## src/rtl/reg_arbiter_if.sv

```systemverilog
// Bus bundle between requesters and the shared-register arbiter.
// master = requester side, slave = arbiter side.
interface reg_arbiter_if #(
  parameter int W = 8,
  parameter int N = 4
);
  logic [N-1:0]   req;
  logic [N*W-1:0] din;
  logic [N-1:0]   gnt;
  logic [N-1:0]   ack;
  logic [W-1:0]   q;
  logic           busy;

  modport master (
    output req,
    output din,
    input  gnt,
    input  ack,
    input  q,
    input  busy
  );

  modport slave (
    input  req,
    input  din,
    output gnt,
    output ack,
    output q,
    output busy
  );
endinterface

```

## src/rtl/reg_arbiter.sv

```systemverilog
// N-way arbiter guarding one shared W-bit register; each write locks it for HOLD cycles.
// Define REG_ARBITER_RR_EN for round-robin selection; default is fixed priority (lowest index).
module reg_arbiter #(
  parameter int W    = 8,
  parameter int N    = 4,   // 2..8
  parameter int HOLD = 2    // 0..15
) (
  input  logic         clk,
  input  logic         rst,
  reg_arbiter_if.slave bus
);

  localparam int IW = $clog2(N);
  localparam logic [3:0] HOLD_LOAD = (HOLD > 0) ? 4'(HOLD - 1) : 4'd0;

  typedef enum logic [1:0] {
    S_IDLE,
    S_GRANT,
    S_HOLD
  } state_t;

  state_t         state_q, state_d;
  logic [N-1:0]   gnt_q, gnt_d;
  logic [N-1:0]   ack_q, ack_d;
  logic [W-1:0]   q_q, q_d;
  logic [3:0]     cnt_q, cnt_d;
  logic [IW-1:0]  owner_q, owner_d;
`ifdef REG_ARBITER_RR_EN
  logic [IW-1:0]  ptr_q, ptr_d;
`endif

  logic [N-1:0]   elig;
  logic           win_valid;
  logic [IW-1:0]  win_idx;

  // A requester whose ack is on the bus right now has not yet dropped req;
  // masking it stops a second service of the same request when HOLD=0.
  assign elig = bus.req & ~ack_q;

  // NOTE: every variable written in an always_comb gets a default first so no path leaves it unassigned (no latch).
  always_comb begin
    win_valid = 1'b0;
    win_idx   = '0;
`ifdef REG_ARBITER_RR_EN
    // Walk offsets from far to near so the nearest eligible index after ptr wins.
    for (int k = N; k >= 1; k--) begin
      if (elig[(int'(ptr_q) + k) % N]) begin
        win_valid = 1'b1;
        win_idx   = IW'((int'(ptr_q) + k) % N);
      end
    end
`else
    for (int i = N - 1; i >= 0; i--) begin
      if (elig[i]) begin
        win_valid = 1'b1;
        win_idx   = IW'(i);
      end
    end
`endif
  end

  // State and datapath registers.
  // NOTE: sequential state uses non-blocking assignments so every register samples pre-edge values.
  always_ff @(posedge clk or negedge rst) begin
    if (!rst) begin
      state_q <= S_IDLE;
      gnt_q   <= '0;
      ack_q   <= '0;
      q_q     <= '0;
      cnt_q   <= '0;
      owner_q <= '0;
`ifdef REG_ARBITER_RR_EN
      ptr_q   <= IW'(N - 1);
`endif
    end else begin
      state_q <= state_d;
      gnt_q   <= gnt_d;
      ack_q   <= ack_d;
      q_q     <= q_d;
      cnt_q   <= cnt_d;
      owner_q <= owner_d;
`ifdef REG_ARBITER_RR_EN
      ptr_q   <= ptr_d;
`endif
    end
  end

  // Next-state logic.
  always_comb begin
    state_d = state_q;
    unique case (state_q)
      S_IDLE:  if (win_valid) state_d = S_GRANT;
      S_GRANT: state_d = (HOLD == 0) ? S_IDLE : S_HOLD;
      S_HOLD:  if (cnt_q == 4'd0) state_d = S_IDLE;
      default: state_d = S_IDLE;
    endcase
  end

  // Output / datapath next values. ack defaults low so it is a single-cycle pulse.
  always_comb begin
    gnt_d   = gnt_q;
    ack_d   = '0;
    q_d     = q_q;
    cnt_d   = cnt_q;
    owner_d = owner_q;
`ifdef REG_ARBITER_RR_EN
    ptr_d   = ptr_q;
`endif
    unique case (state_q)
      S_IDLE: begin
        if (win_valid) begin
          gnt_d          = '0;
          gnt_d[win_idx] = 1'b1;
          owner_d        = win_idx;
`ifdef REG_ARBITER_RR_EN
          ptr_d          = win_idx;
`endif
        end
      end
      S_GRANT: begin
        // Only the owner's slice reaches q; other requesters' din is never looked at.
        q_d   = bus.din[int'(owner_q) * W +: W];
        ack_d = gnt_q;
        if (HOLD == 0) gnt_d = '0;
        else           cnt_d = HOLD_LOAD;
      end
      S_HOLD: begin
        if (cnt_q == 4'd0) gnt_d = '0;
        else               cnt_d = cnt_q - 4'd1;
      end
      default: begin
        gnt_d = '0;
      end
    endcase
  end

  assign bus.gnt  = gnt_q;
  assign bus.ack  = ack_q;
  assign bus.q    = q_q;
  assign bus.busy = (state_q != S_IDLE);

  a_gnt_onehot: assert property (@(posedge clk) disable iff (!rst) $onehot0(gnt_q));
  a_ack_onehot: assert property (@(posedge clk) disable iff (!rst) $onehot0(ack_q));
  a_ack_owner:  assert property (@(posedge clk) disable iff (!rst) (ack_q == '0) || ack_q[owner_q]);
  a_gnt_busy:   assert property (@(posedge clk) disable iff (!rst) (state_q == S_IDLE) == (gnt_q == '0));

endmodule

```

## src/flat_wrapper.sv

```systemverilog
// flat-port wrapper written by rule: the top's interface ports become plain ports
module reg_arbiter_flat 
#(
  parameter int W    = 8,
  parameter int N    = 4,          
  parameter int HOLD = 2            
)
  (clk, rst, bus_req, bus_din, bus_gnt, bus_ack, bus_q, bus_busy);
  reg_arbiter_if #(.W(W), .N(N)) bus_i ();
  input  logic clk;
  input  logic rst;
  input wire logic [$bits(bus_i.req)-1:0] bus_req;
  input wire logic [$bits(bus_i.din)-1:0] bus_din;
  output wire logic [$bits(bus_i.gnt)-1:0] bus_gnt;
  output wire logic [$bits(bus_i.ack)-1:0] bus_ack;
  output wire logic [$bits(bus_i.q)-1:0] bus_q;
  output wire logic [$bits(bus_i.busy)-1:0] bus_busy;
  assign bus_i.req = bus_req;
  assign bus_i.din = bus_din;
  assign bus_gnt = bus_i.gnt;
  assign bus_ack = bus_i.ack;
  assign bus_q = bus_i.q;
  assign bus_busy = bus_i.busy;
  reg_arbiter #(.W(W), .N(N), .HOLD(HOLD)) u_core (.clk(clk), .rst(rst), .bus(bus_i));
endmodule
```

## config.mk

```make
export PLATFORM = ihp-sg13g2
export DESIGN_NAME = reg_arbiter_flat
export DESIGN_NICKNAME = d
export VERILOG_FILES = /design/src/rtl/reg_arbiter_if.sv /design/src/rtl/reg_arbiter.sv /design/src/flat_wrapper.sv
export SDC_FILE = /design/constraint.sdc
export NUM_CORES = 1
export LEC_CHECK = 0
export ABC_CLOCK_PERIOD_IN_PS = 1500
export BUFFER_PORTS_ARGS = -buffer_cell sg13g2_buf_4
export CORE_MARGIN = 25
export CORE_UTILIZATION = 25
export CTS_BUF_LIST = sg13g2_buf_8
export DETAILED_ROUTE_END_ITERATION = 16
export PLACE_DENSITY_LB_ADDON = 0.3
export SLEW_MARGIN = 5
export SYNTH_ARGS = -nofsm -noshare
export SYNTH_HDL_FRONTEND = slang
export SYNTH_SLANG_ARGS = --single-unit
```

## constraint.sdc

```tcl
create_clock -name clk -period 1.5 [get_ports clk]
set_clock_uncertainty 0.15 [all_clocks]
set_input_delay 0.3 -clock clk [delete_from_list [all_inputs] [get_ports clk]]
set_output_delay 0.3 -clock clk [all_outputs]
set_load 0.005 [all_outputs]
```

==> results of run 1 <==
-- Yosys cell counts (all sizes together) --
| library cell | n | area [um2] |
|---|---|---|
| a21o | 1 | 12.7 |
| or4 | 1 | 14.5 |
| mux4 | 8 | 305 |
| nand4 | 2 | 21.8 |
| mux2 | 9 | 163 |
| nand3 | 1 | 9.07 |
| dfrbpq | 24 | 1180 |
| a22oi | 1 | 10.8 |
| buf | 4 | 49.0 |
| nand2b | 6 | 54.4 |
| nor2b | 8 | 76.2 |
| and4 | 1 | 14.5 |
| inv | 6 | 32.7 |
| a21oi | 5 | 50.8 |
| or2 | 1 | 9.07 |
| nand2 | 2 | 14.5 |
| o21ai | 11 | 99.8 |
| nor2 | 8 | 61.7 |
| and2 | 5 | 45.4 |
| nor3 | 1 | 9.07 |
| a221oi | 1 | 14.5 |
-- cell usage in the layout, fill, tap and decap left out, drive strengths merged, types with 5 or more instances in the layout --
cell type / count
a21oi: 5
and2: 5
buf: 67
dfrbpq: 24
inv: 6
mux2: 9
mux4: 8
nand2b: 6
nor2: 8
nor2b: 8
o21ai: 11
-- critical path, cell delays in order, from the launching register on --
cell,delay [ns]
sg13g2_dfrbpq_1,0.21
sg13g2_nor2_2,0.13
sg13g2_inv_1,0.12
sg13g2_buf_4,0.11
-- metrics by stage --
step                      hold slack [ns]  utilization (%)
final                               0.137             37.0
after global routing                0.154             37.0
after CTS                           0.143             37.0
after detailed placement            0.134             35.6
after global placement              0.129             35.6
after floorplan                     0.120                -
-- state kept, by name, indices dropped and copies added, names as in the netlist --
signal / flops
u_core.bus.q: 8
u_core.bus.ack: 4
u_core.bus.gnt: 4
u_core.cnt_q: 4
u_core.owner_q: 2
u_core.state_q: 2
-- power groups by stage --
stage               logic [mW]  registers, mW  clock network, mW
floorplan                0.615           1.25                  0
global placement         0.955           1.28                  0
detailed placement       0.972           1.28                  0
CTS                      0.972           1.28              0.410
global route              1.04           1.30              0.434
finish                   0.954           1.27              0.400
-- worst min-delay path by stage --
stage                           start                end  slack (ns)
floorplan             u_core.cnt_q[3]    u_core.cnt_q[3]        0.12
global placement    u_core.bus.gnt[1]  u_core.bus.ack[1]        0.13
detailed placement  u_core.owner_q[1]  u_core.owner_q[1]        0.13
CTS                 u_core.owner_q[1]  u_core.owner_q[1]        0.14
global route        u_core.bus.gnt[1]  u_core.bus.ack[1]        0.15
finish              u_core.owner_q[1]  u_core.owner_q[1]        0.14
-- cells by family after synthesis --
group	synth area share (%)
simple gates	14.7
flops	52.4
compound gates	8.41
mux	20.9
buf+inv	3.64
-- layer usage --
metal | up-vias | wire (um)
Metal1 | 536 | -
Metal2 | 439 | 3470
Metal3 | 6 | 1990
Metal5 | - | 0
Metal4 | 0 | 31
-- area by class of cell --
type	instances	area, um2
Clock buffer	5	118
Fill cell	533	5380
Inverter	6	32.7
Multi-Input combinational cell	72	987
Sequential cell	24	1180
Timing Repair Buffer	62	846
==> results.toml, run 1 <==
[clock_tree]
source_to_sink_clock_delay_at_the_later_pin_of_the_worst_skew_pair_ns = 0.14
setup_bufs_post_cts = 0
root_buffer = "sg13g2_buf_8"
cts.sinks = 24
htree_levels = 2
number_of_buffers_created_by_cts = 5
clk_pin_slew_ns = 0.03
cts-root-to-sink-buffers = 2
ctsResizeCount = 0
post_cts_hold_buffer_count = 0
cts_tree = "done"

[drt]
post_detailed_routing_wire_length_mm = 5.49
post_drt_wl_per_cell_um = 32.5
detail_route.vias_per_cell = 5.80
route.detailed.drc = 0
detailedRoute.firstPassIterationCount = 4
final_antenna_net_count = 0
initial_drc_count = 45
via_count = 981

[timing]
worst_slew_margin_rel_pct = 90.6
timing_max_transition_violations_final = 0
setup-tns-final_ns = 0
finalHoldViolCount = 0
clock.fmax_mhz = 859
layout_worst_path_cycle_share_pct = 77.6
setup_ws_ns = 0.336
grt_setup_unrepaired = "no"
worst-slew-pin-transition_ns = 0.235
setup_violations = 0
fanout_violations = 0
fin_crit_ns = 1.16

[critical_path]
rr_worst_depth = 4
reg2reg_to = "u_core.bus.gnt[0]"
worst_r2r_startpoint = "u_core.cnt_q[0]"
rrSetupSlack_ns = 0.36
worst-path-max-fanout = 5
worst_setup_startpoint = "u_core.state_q[1]"
cp.arrival_ns = 0.71
worst-endpoint-required_ns = 1.05
worst-setup-path-type = "flop to primary output"
critPathCapture = "bus_busy"
cp-start-kind = "flop"
end_kind = "primary output"

[power]
power-per-cell-area_nw_per_um2 = 832
p_leak_nw = 361
combinationalPowerShare_pct = 36.3
power.net_switching_mw = 0.614
power.share.switching_pct = 23.4
pwr-share-seq_pct = 48.4
clock_power_share_pct = 15.2
design_power_total_mw = 2.63
p_int_mw = 2.01
worst_ir_drop_vdd_mv = 2.84

[final_layout]
nNetsFinal = 209
finalInstanceArea_um2 = 3160
drive_gt1_share_pct = 37.9
final_cell_count_no_fill = 169
insertedDiodeCount = 0
area_delta_synth_final_pct = 40.7

[run_status]
run_status = "complete, no violations"

[die]
placeableCoreArea_um2 = 8530
die_extent_in_y_um = 145
num_rows = 24
num_tap_cells = 0
initial_core_util_pct = 26.3
ios = 55
die_area_um2 = 21000
die_width_um = 145

[placed_design]
placement.cell_area_um2 = 3040
pre_cts_ws_ns = 0.301
io_buffer_count = 54
dp.final_hpwl_mm = 4.74
placed_cells_incl_taps = 164
place.gp.congestion = 0.480

[logic_synthesis]
syn_avg_cell_area_um2 = 21.2
synth-warning-count = 1
syn-instance-count = 106
synth_seq_cells = 24
mappedNetlistNets = 144
ys_seq_area_share_pct = 52.4
syn-cell-area_um2 = 2240
netlist-cell-type-count = 26

[grt]
grt_pass1_wl_mm = 8.32
grt_start_max_net_pins = 9
antenna_found_initial = 0
globalRoutemetal4Util_pct = 0
metal2_usage_pct = 10.2
global_route.peak_usage_layer = "Metal2"
fraction_of_metal3_tracks_used_by_global_routing_pct = 5.09
overflow = 0
first_global_vias = 1100
track_usage_pct = 3.67

[worst_hold_path]
worst_hold_path.num_cells = 2
hold_class = "flop to flop"

[flow_run]
max_cap_violations = 0
No activity file was read; power rests on OpenSTA's default activity.
==> run 2, diff against run 1 <==
ABC_AREA = 1   (was unset)
ABC_CLOCK_PERIOD_IN_PS = 990   (was 1500)
clock period = 0.99 ns   (was 1.5 ns; I/O delays follow)
==> results.toml, run 2 <==
[run_status]
run_status = "complete, no violations"

[drt]
detail_route.vias_per_cell = 5.05
detailedRoute.firstPassIterationCount = 4
via_count = 1294
final_antenna_net_count = 0
post_drt_wl_per_cell_um = 23.2
post_detailed_routing_wire_length_mm = 5.95
initial_drc_count = 58
route.detailed.drc = 0

[critical_path]
cp.arrival_ns = 0.60
worst-path-max-fanout = 4
worst-endpoint-required_ns = 0.64
cp-start-kind = "flop"
critPathBufInv = 2
end_kind = "primary output"
path_delay_family = "flip-flops"
ordered_cell_list_for_the_critical_path = "nor2_2, inv_1, buf_4"
crit_path_max_incr_delay_ns = 0.21
worst-setup-path-type = "flop to primary output"
crit_slowest_cell = "sg13g2_dfrbpq_2"

[final_layout]
utilization_pct = 36.7
area_delta_synth_final_pct = 43.2
multiInputGateArea_um2 = 1130
drive_gt1_share_pct = 39.1
final_cell_count_no_fill = 256
largest_register_ffs = 8
filler_cell_count = 683
most_frequent_standard_cell_in_the_layout_excluding_fill_and_tap_cells = "sg13g2_buf_4"
insertedDiodeCount = 0
finalInstanceArea_um2 = 3600
mostFrequentLayoutCells = "sg13g2_buf_4, sg13g2_nor2_1, sg13g2_inv_1"
nNetsFinal = 296
sequential_cell_area_um2 = 1190

[timing]
grt_setup_unrepaired = "yes"
worst_slew_margin_rel_pct = 95.0
fin_crit_ns = 0.946
clock.fmax_mhz = 1060
worst-slew-pin-transition_ns = 0.125
setup-tns-final_ns = 0
setup_ws_ns = 0.0438
finalHoldViolCount = 0
timing_max_transition_violations_final = 0
layout_worst_path_cycle_share_pct = 95.6
fanout_violations = 0
final_hold_slack_ns = 0.120
setup_violations = 0

[die]
placeableCoreArea_um2 = 9810
die_area_um2 = 22600
num_tap_cells = 0
num_rows = 26
ios = 55
die_extent_in_y_um = 150
die_width_um = 150
initial_core_util_pct = 25.6

[grt]
first_global_vias = 1353
antenna_found_initial = 0
track_usage_pct = 3.65
grt_pass1_wl_mm = 8.72
grt_start_max_net_pins = 9
overflow = 0

[power]
combinationalPowerShare_pct = 40.0
pwr-share-seq_pct = 46.0
worst_ir_drop_vdd_mv = 7.32
clock_power_share_pct = 14.1
power-per-cell-area_nw_per_um2 = 1200
p_int_mw = 3.10
p_leak_nw = 406
design_power_total_mw = 4.31
power.share.switching_pct = 28.2
power.net_switching_mw = 1.22

[logic_synthesis]
ys_seq_area_share_pct = 46.8
synth-warning-count = 1
synth_largest_area_cell = "sg13g2_dfrbpq_1"
syn-instance-count = 183
post-synth-top-count-cell = "sg13g2_nor2_1"
synth_seq_cells = 24
mappedNetlistNets = 221
synthFlopType = "sg13g2_dfrbpq_1"
syn-cell-area_um2 = 2510
synth.top_cells.by_count = "sg13g2_nor2_1, sg13g2_dfrbpq_1, sg13g2_inv_1, sg13g2_nand2_1, sg13g2_nand2b_1"
synth_top_area_share_pct = 46.8
netlist-cell-type-count = 21
synthTopCellsByArea = "sg13g2_dfrbpq_1, sg13g2_nor2_1, sg13g2_nand2b_1, sg13g2_nand2_1, sg13g2_o21ai_1"
syn_avg_cell_area_um2 = 13.7

[clock_tree]
root_buffer = "sg13g2_buf_8"
cts.sinks = 24
cts-root-to-sink-buffers = 2
source_to_sink_clock_delay_at_the_later_pin_of_the_worst_skew_pair_ns = 0.14
post_cts_hold_buffer_count = 0
clk_pin_slew_ns = 0.03
htree_levels = 2
cts_tree = "done"
number_of_buffers_created_by_cts = 5

[placed_design]
io_buffer_count = 54
dp.final_hpwl_mm = 4.94
placement.cell_area_um2 = 3420
place.gp.congestion = 0.552
placed_cells_incl_taps = 247
pre_cts_ws_ns = -0.0231

[worst_hold_path]
hold_class = "input port to async pin"

[flow_run]
max_cap_violations = 0
## run 2: changes by cell type in the layout (fill, tap and decap cells not counted), sizes merged, moves of 4 or more
cell    before  now
a22oi        1    8
nand2b       6   18
buf         67   79
mux4         8    0
mux2         9    0
inv          6   26
nand3        1   10
and2         5    0
nand2        2   28
nor2b        8    4
nor2         8   38
## run 2: area by class of cell
cell class	instances	area share, %
Sequential cell	24	33.0
Clock buffer	5	3.27
Multi-Input combinational cell	127	31.3
Timing Repair Buffer	74	28.2
Inverter	26	4.23
## run 2: worst paths after layout
path                              startpoint                end  slack (ns)  cells after the start
min in group clk           u_core.bus.gnt[3]  u_core.bus.ack[3]        0.14                      1
min reg2reg                u_core.bus.gnt[3]  u_core.bus.ack[3]        0.14                      1
max reg2reg                  u_core.cnt_q[1]    u_core.cnt_q[2]        0.05                      6
max                        u_core.state_q[1]           bus_busy        0.04                      3
max in group asynchronous                rst  u_core.bus.gnt[1]        0.37                      2
min                                      rst    u_core.bus.q[3]        0.12                      1
## run 2: power by group through the flow
stage / Sequential, mW / Clock (mW) / Combinational, mW
2_1_floorplan: 1.95 / 0 / 0.955
3_3_place_gp: 1.98 / 0 / 1.69
3_5_place_dp: 1.98 / 0 / 1.70
4_1_cts: 1.98 / 0.624 / 1.70
5_1_grt: 2.02 / 0.663 / 1.94
6_report: 1.98 / 0.607 / 1.72
## run 2: layer usage
layer	wire length, um	up-vias	GRT usage (%)
Metal5	0	-	0
Metal4	21	0	0
Metal3	3280	5	7.39
Metal2	2650	554	7.11
Metal1	-	735	-
## run 2: worst register-to-register path, stage delays in order (launching register included)
cell and delay, ns:
sg13g2_dfrbpq_2 0.19, sg13g2_nor2_2 0.09, sg13g2_nand2_2 0.06, sg13g2_nand2_2 0.04
sg13g2_nand2_2 0.12, sg13g2_buf_1 0.10, sg13g2_o21ai_1 0.07
## run 2: timing repair
action	CTS	global route
resized for setup	0	14
setup endpoints to repair	0	16
setup buffers	0	4
## run 2: cell families after synthesis
| kind of cell | synth area share [%] |
|---|---|
| simple gates | 32.5 |
| flops | 46.8 |
| compound gates | 10.2 |
| buf+inv | 9.38 |
| xor+xnor | 1.15 |
